## config.mk

```make
export PLATFORM = ihp-sg13g2
export DESIGN_NAME = alarm_unit_flat
export DESIGN_NICKNAME = d
export VERILOG_FILES = /design/src/rtl/alarm_pkg.sv /design/src/rtl/alarm_unit_if.sv /design/src/rtl/alarm_unit_time12_add.sv /design/src/rtl/alarm_unit.sv /design/src/flat_wrapper.sv
export SDC_FILE = /design/constraint.sdc
export NUM_CORES = 1
export LEC_CHECK = 0
export BUFFER_PORTS_ARGS = -buffer_cell sg13g2_buf_2
export CAP_MARGIN = 20
export CORE_MARGIN = 30
export CORE_UTILIZATION = 60
export CTS_BUF_LIST = sg13g2_buf_4 sg13g2_buf_8
export CTS_CLUSTER_SIZE = 7
export DETAILED_ROUTE_END_ITERATION = 8
export HOLD_SLACK_MARGIN = 0.15
export MAX_ROUTING_LAYER = Metal4
export PLACE_DENSITY_LB_ADDON = 0.2
export SYNTH_ARGS = -nofsm -noshare
export SYNTH_HDL_FRONTEND = slang
export SYNTH_SLANG_ARGS = --single-unit
```

## constraint.sdc

```tcl
create_clock -name clk -period 1.5 [get_ports clk]
set_input_delay 0.15 -clock clk [delete_from_list [all_inputs] [get_ports clk]]
set_output_delay 0.15 -clock clk [all_outputs]
set_load 0.1 [all_outputs]
```

## src/rtl/alarm_pkg.sv

```systemverilog
// Shared types and constants for the alarm stage: FSM states, the 12-hour
// time record and the single-step edit helpers for hour and minute.
package alarm_pkg;

    typedef enum logic [1:0] {
        IDLE    = 2'd0,
        ARMED   = 2'd1,
        RINGING = 2'd2,
        SNOOZE  = 2'd3
    } state_e;

    localparam logic [4:0] HR_MIN  = 5'd1;
    localparam logic [4:0] HR_MAX  = 5'd12;
    localparam logic [5:0] MIN_MAX = 6'd59;

    typedef struct packed {
        logic [4:0] hr;
        logic [5:0] min;
        logic       pm;
    } time12_t;

    localparam time12_t MIDNIGHT = '{hr: HR_MAX, min: 6'd0, pm: 1'b0};

    // Hour step for editing: 12 wraps to 1, AM/PM is left alone.
    function automatic logic [4:0] nextHour(input logic [4:0] hr);
        return (hr == HR_MAX) ? HR_MIN : hr + 5'd1;
    endfunction

    // Minute step for editing: 59 wraps to 0 without touching the hour.
    function automatic logic [5:0] nextMinute(input logic [5:0] min);
        return (min == MIN_MAX) ? 6'd0 : min + 6'd1;
    endfunction

endpackage

```

## src/rtl/alarm_unit_if.sv

```systemverilog
// Bundle of the running time, key/switch controls and alarm outputs.
// The board top (master) drives time and controls; the alarm (slave) answers.
interface alarm_unit_if;

    logic [4:0] hr;
    logic [5:0] min;
    logic [5:0] sec;
    logic       pm;
    logic       arm;
    logic       set_en;
    logic       inc_hr;
    logic       inc_min;
    logic       tog_pm;
    logic       snooze;
    logic       stop;

    logic [4:0] alarm_hr;
    logic [5:0] alarm_min;
    logic       alarm_pm;
    logic       ringing;
    logic [1:0] state;
    logic [9:0] led;

    modport master (
        output hr, min, sec, pm, arm, set_en, inc_hr, inc_min, tog_pm, snooze, stop,
        input  alarm_hr, alarm_min, alarm_pm, ringing, state, led
    );

    modport slave (
        input  hr, min, sec, pm, arm, set_en, inc_hr, inc_min, tog_pm, snooze, stop,
        output alarm_hr, alarm_min, alarm_pm, ringing, state, led
    );

endinterface

```

## src/rtl/alarm_unit_time12_add.sv

```systemverilog
// Combinational 12-hour clock addition of a fixed minute count (1..59),
// carrying into the hour and flipping AM/PM when 11 rolls over to 12.
module time12_add
    import alarm_pkg::*;
#(
    parameter int unsigned ADD_MIN = 5
) (
    input  time12_t t_i,
    output time12_t t_o
);

    logic [6:0] minSum;

    // At most one hour carry since the addend is below an hour.
    always_comb begin
        minSum = {1'b0, t_i.min} + 7'(ADD_MIN);
        t_o    = t_i;
        if (minSum >= 7'd60) begin
            t_o.min = 6'(minSum - 7'd60);
            if (t_i.hr == HR_MAX) begin
                t_o.hr = HR_MIN;
            end else begin
                t_o.hr = t_i.hr + 5'd1;
                if (t_i.hr == HR_MAX - 5'd1) begin
                    t_o.pm = ~t_i.pm;
                end
            end
        end else begin
            t_o.min = minSum[5:0];
        end
    end

endmodule

```

## src/rtl/alarm_unit.sv

```systemverilog
// Alarm stage: stores an editable alarm time, rings when the running time
// reaches it, supports a bounded number of snoozes, times out after a fixed
// number of seconds and blinks the LED bar while ringing.
module alarm_unit
    import alarm_pkg::*;
#(
    parameter int unsigned CLK_HZ     = 50_000_000,
    parameter int unsigned BLINK_HZ   = 2,
    parameter int unsigned RING_SEC   = 60,
    parameter int unsigned SNOOZE_MIN = 5,
    parameter int unsigned MAX_SNOOZE = 3
) (
    input  logic         clk,
    input  logic         rst,
    alarm_unit_if.slave  bus
);

    localparam int unsigned BLINK_RAW  = CLK_HZ / (2 * BLINK_HZ);
    localparam int unsigned BLINK_HALF = (BLINK_RAW > 0) ? BLINK_RAW : 1;
    localparam int unsigned BW   = (BLINK_HALF > 1) ? $clog2(BLINK_HALF) : 1;
    localparam int unsigned RC_W = (RING_SEC > 1) ? $clog2(RING_SEC) : 1;
    localparam int unsigned SC_W = (MAX_SNOOZE > 0) ? $clog2(MAX_SNOOZE + 1) : 1;

    localparam logic [BW-1:0]   BLINK_LAST = BW'(BLINK_HALF - 1);
    localparam logic [RC_W-1:0] RING_LAST  = RC_W'(RING_SEC - 1);
    localparam logic [SC_W-1:0] SNOOZE_CAP = SC_W'(MAX_SNOOZE);

    state_e          state_q;
    time12_t         alarm_q;
    time12_t         target_q;
    logic [5:0]      secCopy_q;
    logic [RC_W-1:0] ringCnt_q;
    logic [SC_W-1:0] snoozeCnt_q;
    logic [BW-1:0]   blinkCnt_q;
    logic            blinkOn_q;
    logic            led_q;
    logic            ringing_q;

    time12_t nowTime;
    time12_t snoozeSum;
    logic    tick;
    logic    alarmMatch;
    logic    snoozeMatch;

    assign nowTime = '{hr: bus.hr, min: bus.min, pm: bus.pm};

    time12_add #(.ADD_MIN(SNOOZE_MIN)) u_snoozeAdd (
        .t_i (nowTime),
        .t_o (snoozeSum)
    );

    // A second boundary is any cycle where the seconds input moved; matches only fire on it.
    always_comb begin
        tick        = (bus.sec != secCopy_q);
        alarmMatch  = tick && (bus.sec == 6'd0) && (nowTime == alarm_q);
        snoozeMatch = tick && (bus.sec == 6'd0) && (nowTime == target_q);
    end

    // Alarm FSM with alarm-time editing, ring/snooze counters and the blink divider.
    always_ff @(posedge clk) begin
        if (rst) begin
            state_q     <= IDLE;
            alarm_q     <= MIDNIGHT;
            target_q    <= MIDNIGHT;
            secCopy_q   <= bus.sec;
            ringCnt_q   <= '0;
            snoozeCnt_q <= '0;
            blinkCnt_q  <= '0;
            blinkOn_q   <= 1'b0;
            led_q       <= 1'b0;
            ringing_q   <= 1'b0;
        end else begin
            secCopy_q <= bus.sec;

            if (bus.set_en && (state_q == IDLE || state_q == ARMED)) begin
                if (bus.inc_hr)  alarm_q.hr  <= nextHour(alarm_q.hr);
                if (bus.inc_min) alarm_q.min <= nextMinute(alarm_q.min);
                if (bus.tog_pm)  alarm_q.pm  <= ~alarm_q.pm;
            end

            ringing_q  <= 1'b0;
            led_q      <= 1'b0;
            blinkCnt_q <= '0;
            blinkOn_q  <= 1'b0;

            if (!bus.arm) begin
                state_q <= IDLE;
            end else begin
                case (state_q)
                    IDLE: begin
                        state_q <= ARMED;
                    end
                    ARMED: begin
                        if (alarmMatch && !bus.set_en) begin
                            state_q     <= RINGING;
                            ringing_q   <= 1'b1;
                            ringCnt_q   <= '0;
                            snoozeCnt_q <= '0;
                            blinkOn_q   <= 1'b1;
                        end
                    end
                    RINGING: begin
                        if (bus.stop) begin
                            state_q <= ARMED;
                        end else if (bus.snooze) begin
                            if (snoozeCnt_q < SNOOZE_CAP) begin
                                state_q     <= SNOOZE;
                                snoozeCnt_q <= snoozeCnt_q + SC_W'(1);
                                target_q    <= snoozeSum;
                            end else begin
                                state_q <= ARMED;
                            end
                        end else if (tick && ringCnt_q == RING_LAST) begin
                            state_q <= ARMED;
                        end else begin
                            ringing_q <= 1'b1;
                            led_q     <= blinkOn_q;
                            if (tick) ringCnt_q <= ringCnt_q + RC_W'(1);
                            if (blinkCnt_q == BLINK_LAST) begin
                                blinkCnt_q <= '0;
                                blinkOn_q  <= ~blinkOn_q;
                            end else begin
                                blinkCnt_q <= blinkCnt_q + BW'(1);
                                blinkOn_q  <= blinkOn_q;
                            end
                        end
                    end
                    SNOOZE: begin
                        if (bus.stop) begin
                            state_q <= ARMED;
                        end else if (snoozeMatch) begin
                            state_q   <= RINGING;
                            ringing_q <= 1'b1;
                            ringCnt_q <= '0;
                            blinkOn_q <= 1'b1;
                        end
                    end
                    default: begin
                        state_q <= IDLE;
                    end
                endcase
            end
        end
    end

    assign bus.alarm_hr  = alarm_q.hr;
    assign bus.alarm_min = alarm_q.min;
    assign bus.alarm_pm  = alarm_q.pm;
    assign bus.ringing   = ringing_q;
    assign bus.state     = state_q;
    assign bus.led       = {10{led_q}};

endmodule

```

## src/flat_wrapper.sv

```systemverilog
// flat-port wrapper written by rule: the top's interface ports become plain ports
module alarm_unit_flat import alarm_pkg::*;
#(
    parameter int unsigned CLK_HZ     = 50_000_000,
    parameter int unsigned BLINK_HZ   = 2,
    parameter int unsigned RING_SEC   = 60,
    parameter int unsigned SNOOZE_MIN = 5,
    parameter int unsigned MAX_SNOOZE = 3
)
  (clk, rst, bus_hr, bus_min, bus_sec, bus_pm, bus_arm, bus_set_en, bus_inc_hr, bus_inc_min, bus_tog_pm, bus_snooze, bus_stop, bus_alarm_hr, bus_alarm_min, bus_alarm_pm, bus_ringing, bus_state, bus_led);
  alarm_unit_if bus_i ();
  input  logic clk;
  input  logic rst;
  input wire logic [$bits(bus_i.hr)-1:0] bus_hr;
  input wire logic [$bits(bus_i.min)-1:0] bus_min;
  input wire logic [$bits(bus_i.sec)-1:0] bus_sec;
  input wire logic [$bits(bus_i.pm)-1:0] bus_pm;
  input wire logic [$bits(bus_i.arm)-1:0] bus_arm;
  input wire logic [$bits(bus_i.set_en)-1:0] bus_set_en;
  input wire logic [$bits(bus_i.inc_hr)-1:0] bus_inc_hr;
  input wire logic [$bits(bus_i.inc_min)-1:0] bus_inc_min;
  input wire logic [$bits(bus_i.tog_pm)-1:0] bus_tog_pm;
  input wire logic [$bits(bus_i.snooze)-1:0] bus_snooze;
  input wire logic [$bits(bus_i.stop)-1:0] bus_stop;
  output wire logic [$bits(bus_i.alarm_hr)-1:0] bus_alarm_hr;
  output wire logic [$bits(bus_i.alarm_min)-1:0] bus_alarm_min;
  output wire logic [$bits(bus_i.alarm_pm)-1:0] bus_alarm_pm;
  output wire logic [$bits(bus_i.ringing)-1:0] bus_ringing;
  output wire logic [$bits(bus_i.state)-1:0] bus_state;
  output wire logic [$bits(bus_i.led)-1:0] bus_led;
  assign bus_i.hr = bus_hr;
  assign bus_i.min = bus_min;
  assign bus_i.sec = bus_sec;
  assign bus_i.pm = bus_pm;
  assign bus_i.arm = bus_arm;
  assign bus_i.set_en = bus_set_en;
  assign bus_i.inc_hr = bus_inc_hr;
  assign bus_i.inc_min = bus_inc_min;
  assign bus_i.tog_pm = bus_tog_pm;
  assign bus_i.snooze = bus_snooze;
  assign bus_i.stop = bus_stop;
  assign bus_alarm_hr = bus_i.alarm_hr;
  assign bus_alarm_min = bus_i.alarm_min;
  assign bus_alarm_pm = bus_i.alarm_pm;
  assign bus_ringing = bus_i.ringing;
  assign bus_state = bus_i.state;
  assign bus_led = bus_i.led;
  alarm_unit #(.CLK_HZ(CLK_HZ), .BLINK_HZ(BLINK_HZ), .RING_SEC(RING_SEC), .SNOOZE_MIN(SNOOZE_MIN), .MAX_SNOOZE(MAX_SNOOZE)) u_core (.clk(clk), .rst(rst), .bus(bus_i));
endmodule
```

# --- Yosys cells after proc, flatten, opt, wreduce, memory -nomap -nowiden ---
# Index checks and enable logic that the tools add are counted.
totals:
  output_inout_bits: 25
  input_bits: 27
  ff_bits: 67
  elab_cells: 117
op_classes:
  bitwise: 6
  addsub: 8
  muxes: 41
  n_eq_ne: 24
  reduce_logical: 22
  n_lt_le_gt_ge: 2
ops:
  columns: ["cell", "count"]
  rows:
  - ["two-way mux 6 bit", 9]
  - ["adder 24 x 1 -> 24 bit, second input constant", 1]
  - ["equality test 12 bit", 2]
  - ["equality test 24 bit, second input constant", 1]
  - ["two-way mux 2 bit", 11]
  - ["case mux 6 bit (3 select lines)", 1]
  - ["equality test 5 x 4 -> 1 bit, second input constant", 3]
  - ["two-way mux 5 bit", 3]
  - ["two-way mux 1 bit", 13]
  - ["adder 6 x 1 -> 6 bit, second input constant", 2]
  - ["equality test 6 bit, second input constant", 2]
  - ["!= test 2 bit, second input constant", 6]
  - ["adder 5 x 1 -> 5 bit, second input constant", 2]
  - ["AND reduction 9 bit", 1]
  - ["case mux 2 bit (4 select lines)", 1]
  - ["adder 6 x 3 -> 7 bit, second input constant", 1]
  - ["greater-or-equal comparator 7 x 6 -> 1 bit, second input constant", 1]
  - ["OR reduction 7 bit", 1]
  - ["logical AND 1 bit", 6]
  - ["logical NOT 6 bit", 1]
  - ["!= test 2 x 1 -> 1 bit, second input constant", 3]
  - ["!= test 6 bit", 1]
  - ["inverter 1 bit", 6]
  - ["case mux 1 bit (3 select lines)", 2]
  - ["other kinds (20)", 23]

# --- Logic depth before layout (Yosys ltp) ---
# Gate-level depths: netlist of the first run.
logic_depth:
  depth_word: 6
  mapped_depth: 9
  ltp_nobuf: 6

# --- Modules after synthesis ---
# Synthesis of the first run repeated with hierarchy kept, for this count alone.
unflattened:
  hier_cells: 444
  hier_area_um2: 7041.5
modules_own_cells:
  columns: ["module", "cells_per_inst", "seq_area_each_um2", "instances", "area_per_inst_um2"]
  rows:
  - ["alarm_unit", 388, 3282.2, 1, 6444.6]
  - ["time12_add", 56, 0.0, 1, 596.9]

# --- Worst setup path after synthesis of the first run ---
# No wires, ideal clock.
synth_timing:
  path_kind: "register to register"
  startpoint: "register u_core.alarm_q, in the netlist u_core.bus.alarm_min[2]"
  endpoint: "register u_core.ringCnt_q[0]"
  required_time_ns: 1.378
  stages_incl_launch_ff: 9
  setup_slack_ns: -0.044
  arrival_ns: 1.422
  setup_ns: 0.122
  n_path_buf: 2
  period_less_slack_ns: 1.544
  cell_sequence: "dfrbpq_1 > buf_4 > xnor2_1 > nand3_1 > nor4_2 > mux2_1 > a21o_1 > buf_2 > o21ai_1"
synth_via:
  elab_chain_cells: 5
synth_lines:
  columns: ["element", "line_no", "source"]
  rows:
  - ["from (decl)", "alarm_unit.sv:29", "time12_t alarm_q;"]
  - ["equality test 12 bit", "alarm_unit.sv:55", "alarmMatch = tick && (bus.sec == 6'd0) && (nowTime == alarm_q);"]
  - ["logical AND 1 bit", "alarm_unit.sv:55", null]
  - ["logical AND 1 bit", "alarm_unit.sv:94", "if (alarmMatch && !bus.set_en) begin"]
  - ["!= test 2 bit (no source line)", null, null]
  - ["AND reduction 9 bit (no source line)", null, null]
  - ["to (signal assigned)", "alarm_unit.sv:118", "if (tick) ringCnt_q <= ringCnt_q + RC_W'(1);"]
  - ["to (decl)", "alarm_unit.sv:32", "logic [RC_W-1:0] ringCnt_q;"]
# No other way between the ends.
# A chain may end at the register's enable or synchronous reset.

# --- Worst setup path after layout of the first run ---
layout_timing:
  startpoint: "register u_core.blinkCnt_q[10]"
  endpoint: "register u_core.blinkCnt_q[11]"
layout_via:
  elab_chain_cells: 2
  elab_cells_between_ends: 3
  cone_classes: "add/sub: 1; eq/ne: 1; reduce/logical: 1"
layout_lines:
  columns: ["element", "line_no", "source"]
  rows:
  - ["from (decl)", "alarm_unit.sv:34", "logic [BW-1:0] blinkCnt_q;"]
  - ["from (signal assigned)", "alarm_unit.sv:123", "blinkCnt_q <= blinkCnt_q + BW'(1);"]
  - ["branches (longest 2 deep; another with adder 24 x 1 -> 24 bit)", null, null]
# Parallel ways; which one is timed is not known.

==> impl_metrics.csv, run 1 <==
group,metric,value,unit
power,power.leakage,0.255,µW
floorplan,tap_cells,0,
sta,setup_viol,0,
place,gp_congestion,0.714,
clock_tree,clkTransAtPathRegs,30,ps
route,wl_metal4,148,µm
sta,drv_fanout,1,
clock_tree,htreeDepth,4,
logic_synthesis,synthCells,463,
sta,finalHoldViolCount,0,
route,wl_metal3,6210,µm
global_routing,grt_pass1_wl,22200,µm
finish,drive_gt1_share,16.9,%
logic_synthesis,synth_cell_types,36,
sta,worstMarginPinSlew,328,ps
clock_tree,cts_buffers,17,
logic_synthesis,ys_seq_area_share,43.1,%
floorplan,die_area,0.0298,mm²
clock_tree,cts_buffer_depth,2,
route,vias,3364,
setup_path,worst_setup_path_end_kind,"register",
setup_path,arrival,1590,ps
setup_path,critPathMaxFanout,8,
run_status,status,"complete, but fails checks",
clock_tree,clock_latency,340,ps
clock_tree,numClockSinks,67,
logic_synthesis,ys_ff_latch,67,
power,ir_drop,8.64,mV
setup_path,path_class,"reg -> reg",
clock_tree,cts_root_buf,"buf_4",
setup_path,r2r-start,"u_core.blinkCnt_q[10]",
route,routed.top_layer,"Metal4",
route,routed_wl,13800,µm
sta,setup_tns,0,ps
sta,period_minus_slack,1370,ps
power,p_per_area,455,mW/mm²
finish,antenna_cells,0,
route,vias_per_cell,5.41,
job,cap_violations,0,
finish,final_area,0.00904,mm²
logic_synthesis,yosysWarnings,1,
route,drt_pass1_iterations,4,
setup_path,rr_endpoint,"u_core.blinkCnt_q[11]",
clock_tree,cts_tree,"built",
place,port-buffer-count,51,
sta,clock_skew,8.69,ps
place,dpl_cell_area,0.00816,mm²
sta,slew_violations,0,
logic_synthesis,syn_area,0.00762,mm²
finish,area_growth,18.7,%
finish,fin_nets,636,
setup_path,cp.required,1720,ps
route,drc,0,
route,wl_per_cell,22.2,µm
sta,rsz0062_at_grt,"false",
sta,finalCritPeriodShare,91.6,%
logic_synthesis,synth_area_per_cell,16.5,µm²
setup_path,start_kind,"register",
place,dp_hpwl,10500,µm
route,drt_iter0_markers,178,
hold_path,holdPathStages,4,
floorplan,die_y,173,µm
global_routing,antenna_found_initial,0,
route,ant_nets,0,
floorplan,core_area,0.0123,mm²
sta,max_freq,728,MHz
setup_path,r2r.worst_path.cells,8,
hold_path,hold_end,"u_core.target_q[7]",
global_routing,overflow,0,
hold_path,hold_start,"bus_hr[0]",
global_routing,track_usage,9.15,%
sta,relSlewSlack,86.9,%
global_routing,first_global_vias,3508,
floorplan,ios,52,
floorplan,start_util,61.9,%
global_routing,grt_start_max_net_pins,17,
route,wl_metal2,7450,µm
floorplan,num_rows,29,
run_status,violations,"fanout limit",
floorplan,die_w,173,µm
hold_path,min_path_type,"in -> reg",
setup_path,r2r_setup_slack,130,ps
==> state kept, by name (all words and copies together) (netlist names) <==
name,count
u_core.blinkCnt_q,24
u_core.bus.alarm_hr,5
u_core.target_q,12
u_core.blinkOn_q,1
u_core.snoozeCnt_q,2
u_core.secCopy_q,6
u_core.ringCnt_q,6
u_core.bus.alarm_pm,1
u_core.bus.ringing,1
u_core.bus.alarm_min,6
u_core.bus.state,2
u_core.led_q,1
==> area by class of cell <==
type | count | area [µm²]
Clock buffer | 17 | 392
Timing Repair Buffer | 104 | 1090
Multi-Input combinational cell | 333 | 3610
Sequential cell | 67 | 3290
Fill cell | 558 | 3270
Tie cell | 67 | 486
Clock inverter | 15 | 81.6
Inverter | 19 | 103
==> worst max-delay path by stage <==
stage / startpoint / end / cells past startpoint
floorplan: u_core.bus.alarm_min[1] / u_core.ringCnt_q[0] / 7
CTS: bus_sec[2] / u_core.led_q / 8
detailed placement: bus_sec[2] / u_core.blinkCnt_q[1] / 8
global placement: bus_sec[4] / u_core.blinkCnt_q[2] / 8
global route: u_core.blinkCnt_q[10] / u_core.blinkCnt_q[1] / 8
finish: u_core.blinkCnt_q[10] / u_core.blinkCnt_q[11] / 8
==> Yosys cell counts, drive strengths merged <==
master,count,area [µm²]
or2,1,9.07
a221oi,5,72.6
nand2b,7,68.9
xor2,23,334
nand2,28,207
o21ai,20,181
nor3,17,154
or4,4,58.1
and4,6,87.1
nor2b,6,58.1
a22oi,2,21.7
inv,19,103
tiehi,1,7.26
nor4,8,120
a21o,8,102
xnor2,45,653
buf,43,622
a21oi,22,210
nand4,22,240
and2,17,154
nor2,61,519
nand3,15,136
and3,7,88.9
mux2,3,54.4
dfrbpq,67,3280
nand3b,6,76.2
==> cells in the final DEF, fill, tap and decap left out, types with 21 or more instances in the layout <==
master,instances
nand4_1,22
tiehi,67
dlygate4sd3_1,23
nand2_1,27
dfrbpq_1,63
buf_2,52
buf_1,25
xnor2_1,45
nor2_1,40
inv_1,34
xor2_1,23
nor2_2,21
==> report_power, final <==
part / switching (µW) / total, µW / internal [µW]
Clock: 512 / 1350 / 833
Combinational: 196 / 320 / 124
Sequential: 17.0 / 2450 / 2430
Total: 726 / 4110 / 3390
==> per-stage QoR <==
step	power (µW)	std cells	util [%]	hold slack [ps]	setup slack, ps
after global placement	2740	564	66.3	258	85.0
after floorplan	2690	529	-	182	14.4
after CTS	4140	620	73.3	156	50.0
after detailed placement	2750	564	66.3	263	81.0
after global routing	4250	622	73.5	174	7.91
final	4110	622	73.5	187	125
==> logic make-up after synthesis <==
| group | Yosys count | synth area share (%) |
|---|---|---|
| xor gates and xnor gates | 68 | 13.0 |
| AOI/OAI and AO/OA | 57 | 7.71 |
| other | 1 | 0.0952 |
| DFF | 67 | 43.1 |
| muxes | 3 | 0.714 |
| and+or+nand+nor | 205 | 25.9 |
| buffers and inverters | 62 | 9.52 |
==> per-layer routing <==
metal	up-vias	GRT usage, %
Metal4	0	0
Metal3	49	10.5
Metal5	-	-
Metal2	1465	16.5
Metal1	1850	-
==> what timing repair did <==
action	in CTS	in global routing
gates resized for setup	0	1
hold endpoints to repair	31	0
hold buffers	24	0
setup buffers	0	2
endpoints found under the setup margin	0	12
==> critical path: stages, from the launching register on <==
cell	delay [ps]
dfrbpq_1	230
and4_1	200
and2_1	160
nand2b_1	80
nor3_1	190
nand3b_1	130
buf_4	100
buf_4	130
nor2_2	40
(Power assumes the default switching activity.)
==> inputs of run 2 (changes only) <==
--- a/config.mk
+++ b/config.mk
@@ -14,7 +14,7 @@
 export DETAILED_ROUTE_END_ITERATION = 8
 export HOLD_SLACK_MARGIN = 0.15
 export MAX_ROUTING_LAYER = Metal4
-export PLACE_DENSITY_LB_ADDON = 0.2
+export PLACE_DENSITY = 0.82
 export SYNTH_ARGS = -nofsm -noshare
 export SYNTH_HDL_FRONTEND = slang
 export SYNTH_SLANG_ARGS = --single-unit
==> impl_metrics.csv, run 2 (synthesis results as in run 1) <==
group,metric,value,unit
run_status,status,"complete, but fails checks",
run_status,violations,"fanout limit",
power,ir_drop,5.59,mV
clock_tree,cts_tree,"built",
route,wl_metal2,7220,µm
power,p_int,3390,µW
route,routed_wl,13800,µm
floorplan,tap_cells,0,
route,drt_iter0_markers,243,
power,switchingPower,728,µW
route,wl_per_cell,22.3,µm
floorplan,core_area,0.0123,mm²
sta,drv_fanout,1,
place,dpl_cell_area,0.00814,mm²
power,p_clk_share,32.8,%
power,comb_power_share,7.7,%
place,place_inst,563,
setup_path,cp_slowest_cell,"dlygate4sd3_1",
clock_tree,numClockSinks,67,
setup_path,path_class,"in -> reg",
setup_path,critPathMaxFanout,6,
finish,fillers,565,
floorplan,die_area,0.0298,mm²
sta,relSlewSlack,88.7,%
job,cap_violations,0,
finish,final_common_cell,"tiehi",
route,vias_per_cell,5.59,
place,gp_congestion,0.710,
finish,fin_util,73.2,%
sta,finalCritPeriodShare,95.9,%
floorplan,start_util,61.9,%
finish,largest_register_ffs,24,
global_routing,track_usage,9.05,%
floorplan,ios,52,
sta,setup_viol,0,
power,swShare,17.7,%
clock_tree,cts_buffers,17,
floorplan,die_y,173,µm
finish,final_cell_mix,"67 x tiehi, 63 x dfrbpq_1, 53 x buf_2",
clock_tree,htreeDepth,4,
setup_path,max_stage_delay,360,ps
finish,finalNonFillerCells,620,
route,drt_pass1_iterations,5,
finish,final_area,0.00902,mm²
floorplan,num_rows,29,
sta,slew_violations,0,
finish,fin_nets,634,
clock_tree,clock_latency,340,ps
setup_path,path_cells,"dlygate4sd3_1 -> buf_2 -> xnor2_1 -> and4_1 -> a21oi_2 -> nor4_2 -> nand3b_1 -> buf_4 -> buf_1 -> nor2_1",
finish,multi_input_area,0.00361,mm²
route,wl_metal4,314,µm
power,p_seq_share,59.5,%
setup_path,r2r_setup_slack,130,ps
global_routing,overflow,0,
sta,finalHoldViolCount,0,
power,p_per_area,456,mW/mm²
setup_path,cp.required,1710,ps
power,power.leakage,0.256,µW
sta,max_freq,695,MHz
power,p_total,4110,µW
finish,antenna_cells,0,
finish,regArea,0.00329,mm²
setup_path,worst_setup_path_end_kind,"register",
finish,regMostFlops,"u_core.blinkCnt_q",
global_routing,antenna_found_initial,0,
finish,drive_gt1_share,16.9,%
place,port-buffer-count,51,
finish,area_growth,18.3,%
route,drc,0,
global_routing,grt_pass1_wl,21900,µm
clock_tree,cts_buffer_depth,2,
sta,clock_skew,7.85,ps
sta,period_minus_slack,1440,ps
clock_tree,clkTransAtPathRegs,30,ps
floorplan,die_w,173,µm
route,wl_metal3,6280,µm
route,ant_nets,0,
clock_tree,cts_root_buf,"buf_4",
finish,largestRegisters,"u_core.blinkCnt_q (24), u_core.target_q (12)",
hold_path,min_path_type,"in -> reg",
setup_path,start_kind,"input pin",
global_routing,first_global_vias,3525,
global_routing,grt_start_max_net_pins,17,
sta,worstMarginPinSlew,283,ps
setup_path,arrival,1650,ps
place,dp_hpwl,10300,µm
route,vias,3464,
## run 2: changes by cell type in the layout (fill, tap and decap cells not counted), sizes merged
cell         change
buf              -1
dlygate4sd3      -1
## run 2: area by class of cell
cell class | count | share of cell area [%]
inverter | 19 | 1.15
clock buffer | 17 | 4.35
sequential | 67 | 36.5
timing repair buffer | 102 | 11.7
tie | 67 | 5.39
clock inverter | 15 | 0.906
multi-input combinational | 333 | 40.0
## run 2: worst paths after layout
check,startpoint,end,cells after the start
min reg2reg,u_core.blinkOn_q,u_core.led_q,1
min,bus_hr[1],u_core.target_q[8],4
max reg2reg,u_core.blinkCnt_q[12],u_core.blinkCnt_q[22],8
max,bus_sec[2],u_core.blinkCnt_q[22],10
## run 2: power groups by stage
stage	combinational [µW]	sequential, µW	clock [µW]
global placement	268	2470	0
CTS	311	2450	1380
global route	343	2450	1460
floorplan	167	2530	0
finish	317	2450	1350
detailed placement	275	2470	0
## run 2: timing repair
action	CTS	global route
hold endpoints to repair	29	0
resized for setup	0	3
hold buffers	23	0
setup endpoints to repair	0	25
setup buffers	0	2
## run 2: through the flow
step	worst slack (ps)	hold WS, ps	setup TNS, ps
floorplan	14.4	182	0
global route	-2.33	162	-4.50
global placement	141	258	0
detailed placement	95.2	260	0
CTS	22.9	156	0
finish	62.2	176	0
## run 2: worst max-delay path, delay by kind of cell
kind	cells	cell delay [ps]
buffers and inverters	4	700
and+or+nand+nor	4	600
xor gates and xnor gates	1	120
AOI/OAI and AO/OA	1	80
## run 2: per-layer routing
| layer | GRT usage [%] | part of all wire, % | vias up |
|---|---|---|---|
| Metal5 | - | 0 | - |
| Metal3 | 10.2 | 45 | 63 |
| Metal1 | - | - | 1838 |
| Metal4 | 0 | 2.3 | 0 |
| Metal2 | 16.6 | 52 | 1563 |
==> inputs of run 3 (changes only) <==
--- a/config.mk
+++ b/config.mk
@@ -12,6 +12,7 @@
 export CTS_BUF_LIST = sg13g2_buf_4 sg13g2_buf_8
 export CTS_CLUSTER_SIZE = 7
 export DETAILED_ROUTE_END_ITERATION = 8
+export GPL_TIMING_DRIVEN = 0
 export HOLD_SLACK_MARGIN = 0.15
 export MAX_ROUTING_LAYER = Metal4
 export PLACE_DENSITY = 0.82
==> impl_metrics.csv, run 3 (synthesis results as in run 1) <==
group,metric,value,unit
job,cap_violations,0,
power,p_per_area,437,mW/mm²
setup_path,worst_setup_path_end_kind,"register",
power,ir_drop,14.9,mV
global_routing,grt_pass1_wl,22700,µm
floorplan,die_y,173,µm
route,wl_metal3,6390,µm
place,gp_congestion,0.720,
sta,drv_fanout,1,
sta,finalHoldViolCount,0,
global_routing,overflow,0,
route,wl_metal4,559,µm
route,vias_per_cell,5.56,
route,drt_pass1_iterations,4,
finish,antenna_cells,0,
setup_path,r2r.worst_path.cells,10,
global_routing,track_usage,9.36,%
global_routing,grt_start_max_net_pins,17,
route,routed_wl,14400,µm
floorplan,core_area,0.0123,mm²
sta,setup_viol,0,
clock_tree,cts_buffer_depth,2,
finish,final_cell_mix,"67 x tiehi, 62 x dfrbpq_1, 48 x buf_2",
run_status,violations,"fanout limit",
sta,slew_violations,0,
setup_path,worstSetupEndpoint,"u_core.target_q[9]",
run_status,status,"complete, but fails checks",
setup_path,cp-startpoint,"bus_min[1]",
finish,largest_register_ffs,24,
floorplan,die_area,0.0298,mm²
route,drt_iter0_markers,230,
floorplan,ios,52,
setup_path,critPathMaxFanout,8,
setup_path,arrival,1610,ps
finish,largestRegisters,"u_core.blinkCnt_q (24), u_core.target_q (12)",
clock_tree,cts_root_buf,"buf_4",
clock_tree,clock_latency,340,ps
setup_path,r2r_setup_slack,110,ps
route,drc,0,
setup_path,rr_endpoint,"u_core.blinkCnt_q[9]",
setup_path,start_kind,"input pin",
floorplan,die_w,173,µm
hold_path,min_path_type,"in -> reg",
sta,finalCritPeriodShare,93.5,%
finish,fin_util,77.2,%
place,dp_hpwl,10900,µm
clock_tree,clkTransAtPathRegs,30,ps
sta,hold-worst-slack,160,ps
finish,area_growth,24.7,%
place,port-buffer-count,41,
floorplan,num_rows,29,
floorplan,tap_cells,0,
sta,clock_skew,6.75,ps
sta,period_minus_slack,1400,ps
setup_path,r2r-start,"u_core.blinkCnt_q[12]",
setup_path,cp.required,1710,ps
sta,finalWorstSetupSlack,97.3,ps
route,wl_metal2,7450,µm
clock_tree,htreeDepth,4,
route,vias,3576,
finish,regMostFlops,"u_core.blinkCnt_q",
clock_tree,cts_buffers,17,
sta,relSlewSlack,88.4,%
finish,final_common_cell,"tiehi",
finish,drive_gt1_share,19.1,%
global_routing,antenna_found_initial,0,
place,place_ws,-74.2,ps
clock_tree,numClockSinks,67,
finish,fin_nets,657,
floorplan,start_util,61.9,%
sta,max_freq,713,MHz
global_routing,first_global_vias,3652,
sta,worstMarginPinSlew,290,ps
clock_tree,cts_tree,"built",
route,ant_nets,0,
power,power.leakage,0.235,µW
route,wl_per_cell,22.4,µm
setup_path,path_class,"in -> reg",
-- run 3: cell types whose count changed in the layout (fill, tap and decap cells not counted), sizes merged --
cell	before	now
buf	96	117
dlygate4sd2	1	0
dlygate4sd3	22	25
-- run 3: critical path, stage by stage --
cell and delay (ps):
dlygate4sd3_1 370, buf_8 90, nand3_1 80, a21oi_2 210, nand3_1 120, dlygate4sd3_1 400, xnor2_1 100, o21ai_1 80
-- run 3: layer usage --
metal | GRT usage (%) | part of all wire [%] | vias to the layer above
Metal5 | - | 0 | -
Metal4 | 0.0153 | 3.9 | 0
Metal3 | 10.6 | 44 | 114
Metal2 | 17.1 | 52 | 1581
Metal1 | - | - | 1881
-- run 3: through the flow --
step	area (µm²)	std cells	total power, µW	setup TNS [ps]
after global placement	8480	570	2760	0
after global routing	9500	643	4280	-9.82
final	9500	643	4150	0
after floorplan	8110	529	2690	0
after detailed placement	8560	581	2770	-1040
after CTS	9440	638	4170	0
-- run 3: area by class of cell --
type                       instances  area (µm²)
clock inverter                    15        81.6
fill                             543        2810
timing repair buffer              82         911
clock buffer                      17         392
inverter                          19         103
multi-input combinational        333        3610
sequential                        67        3290
tie                               67         486
buffer                            43         622
-- run 3: how the worst min path moves through the flow --
stage	end	startpoint	cells past startpoint	slack [ps]
finish	u_core.bus.state[1]	bus_set_en	5	160
floorplan	u_core.secCopy_q[0]	bus_sec[0]	0	180
global placement	u_core.secCopy_q[2]	bus_sec[2]	1	260
CTS	u_core.bus.alarm_hr[0]	bus_inc_hr	5	150
detailed placement	u_core.secCopy_q[4]	bus_sec[4]	1	260
global route	u_core.bus.alarm_pm	bus_set_en	5	150
-- run 3: what timing repair did --
item	4_1_cts	5_1_grt
setup buffers	0	4
pin swaps	0	6
hold buffers	25	0
setup endpoints to repair	16	19
gates resized for setup	2	5
endpoints found under the hold margin	28	0
-- run 3: power breakdown --
| part | total (µW) | internal, µW | switching, µW |
|---|---|---|---|
| clock network | 1360 | 833 | 527 |
| registers | 2450 | 2430 | 17.3 |
| logic | 344 | 143 | 201 |
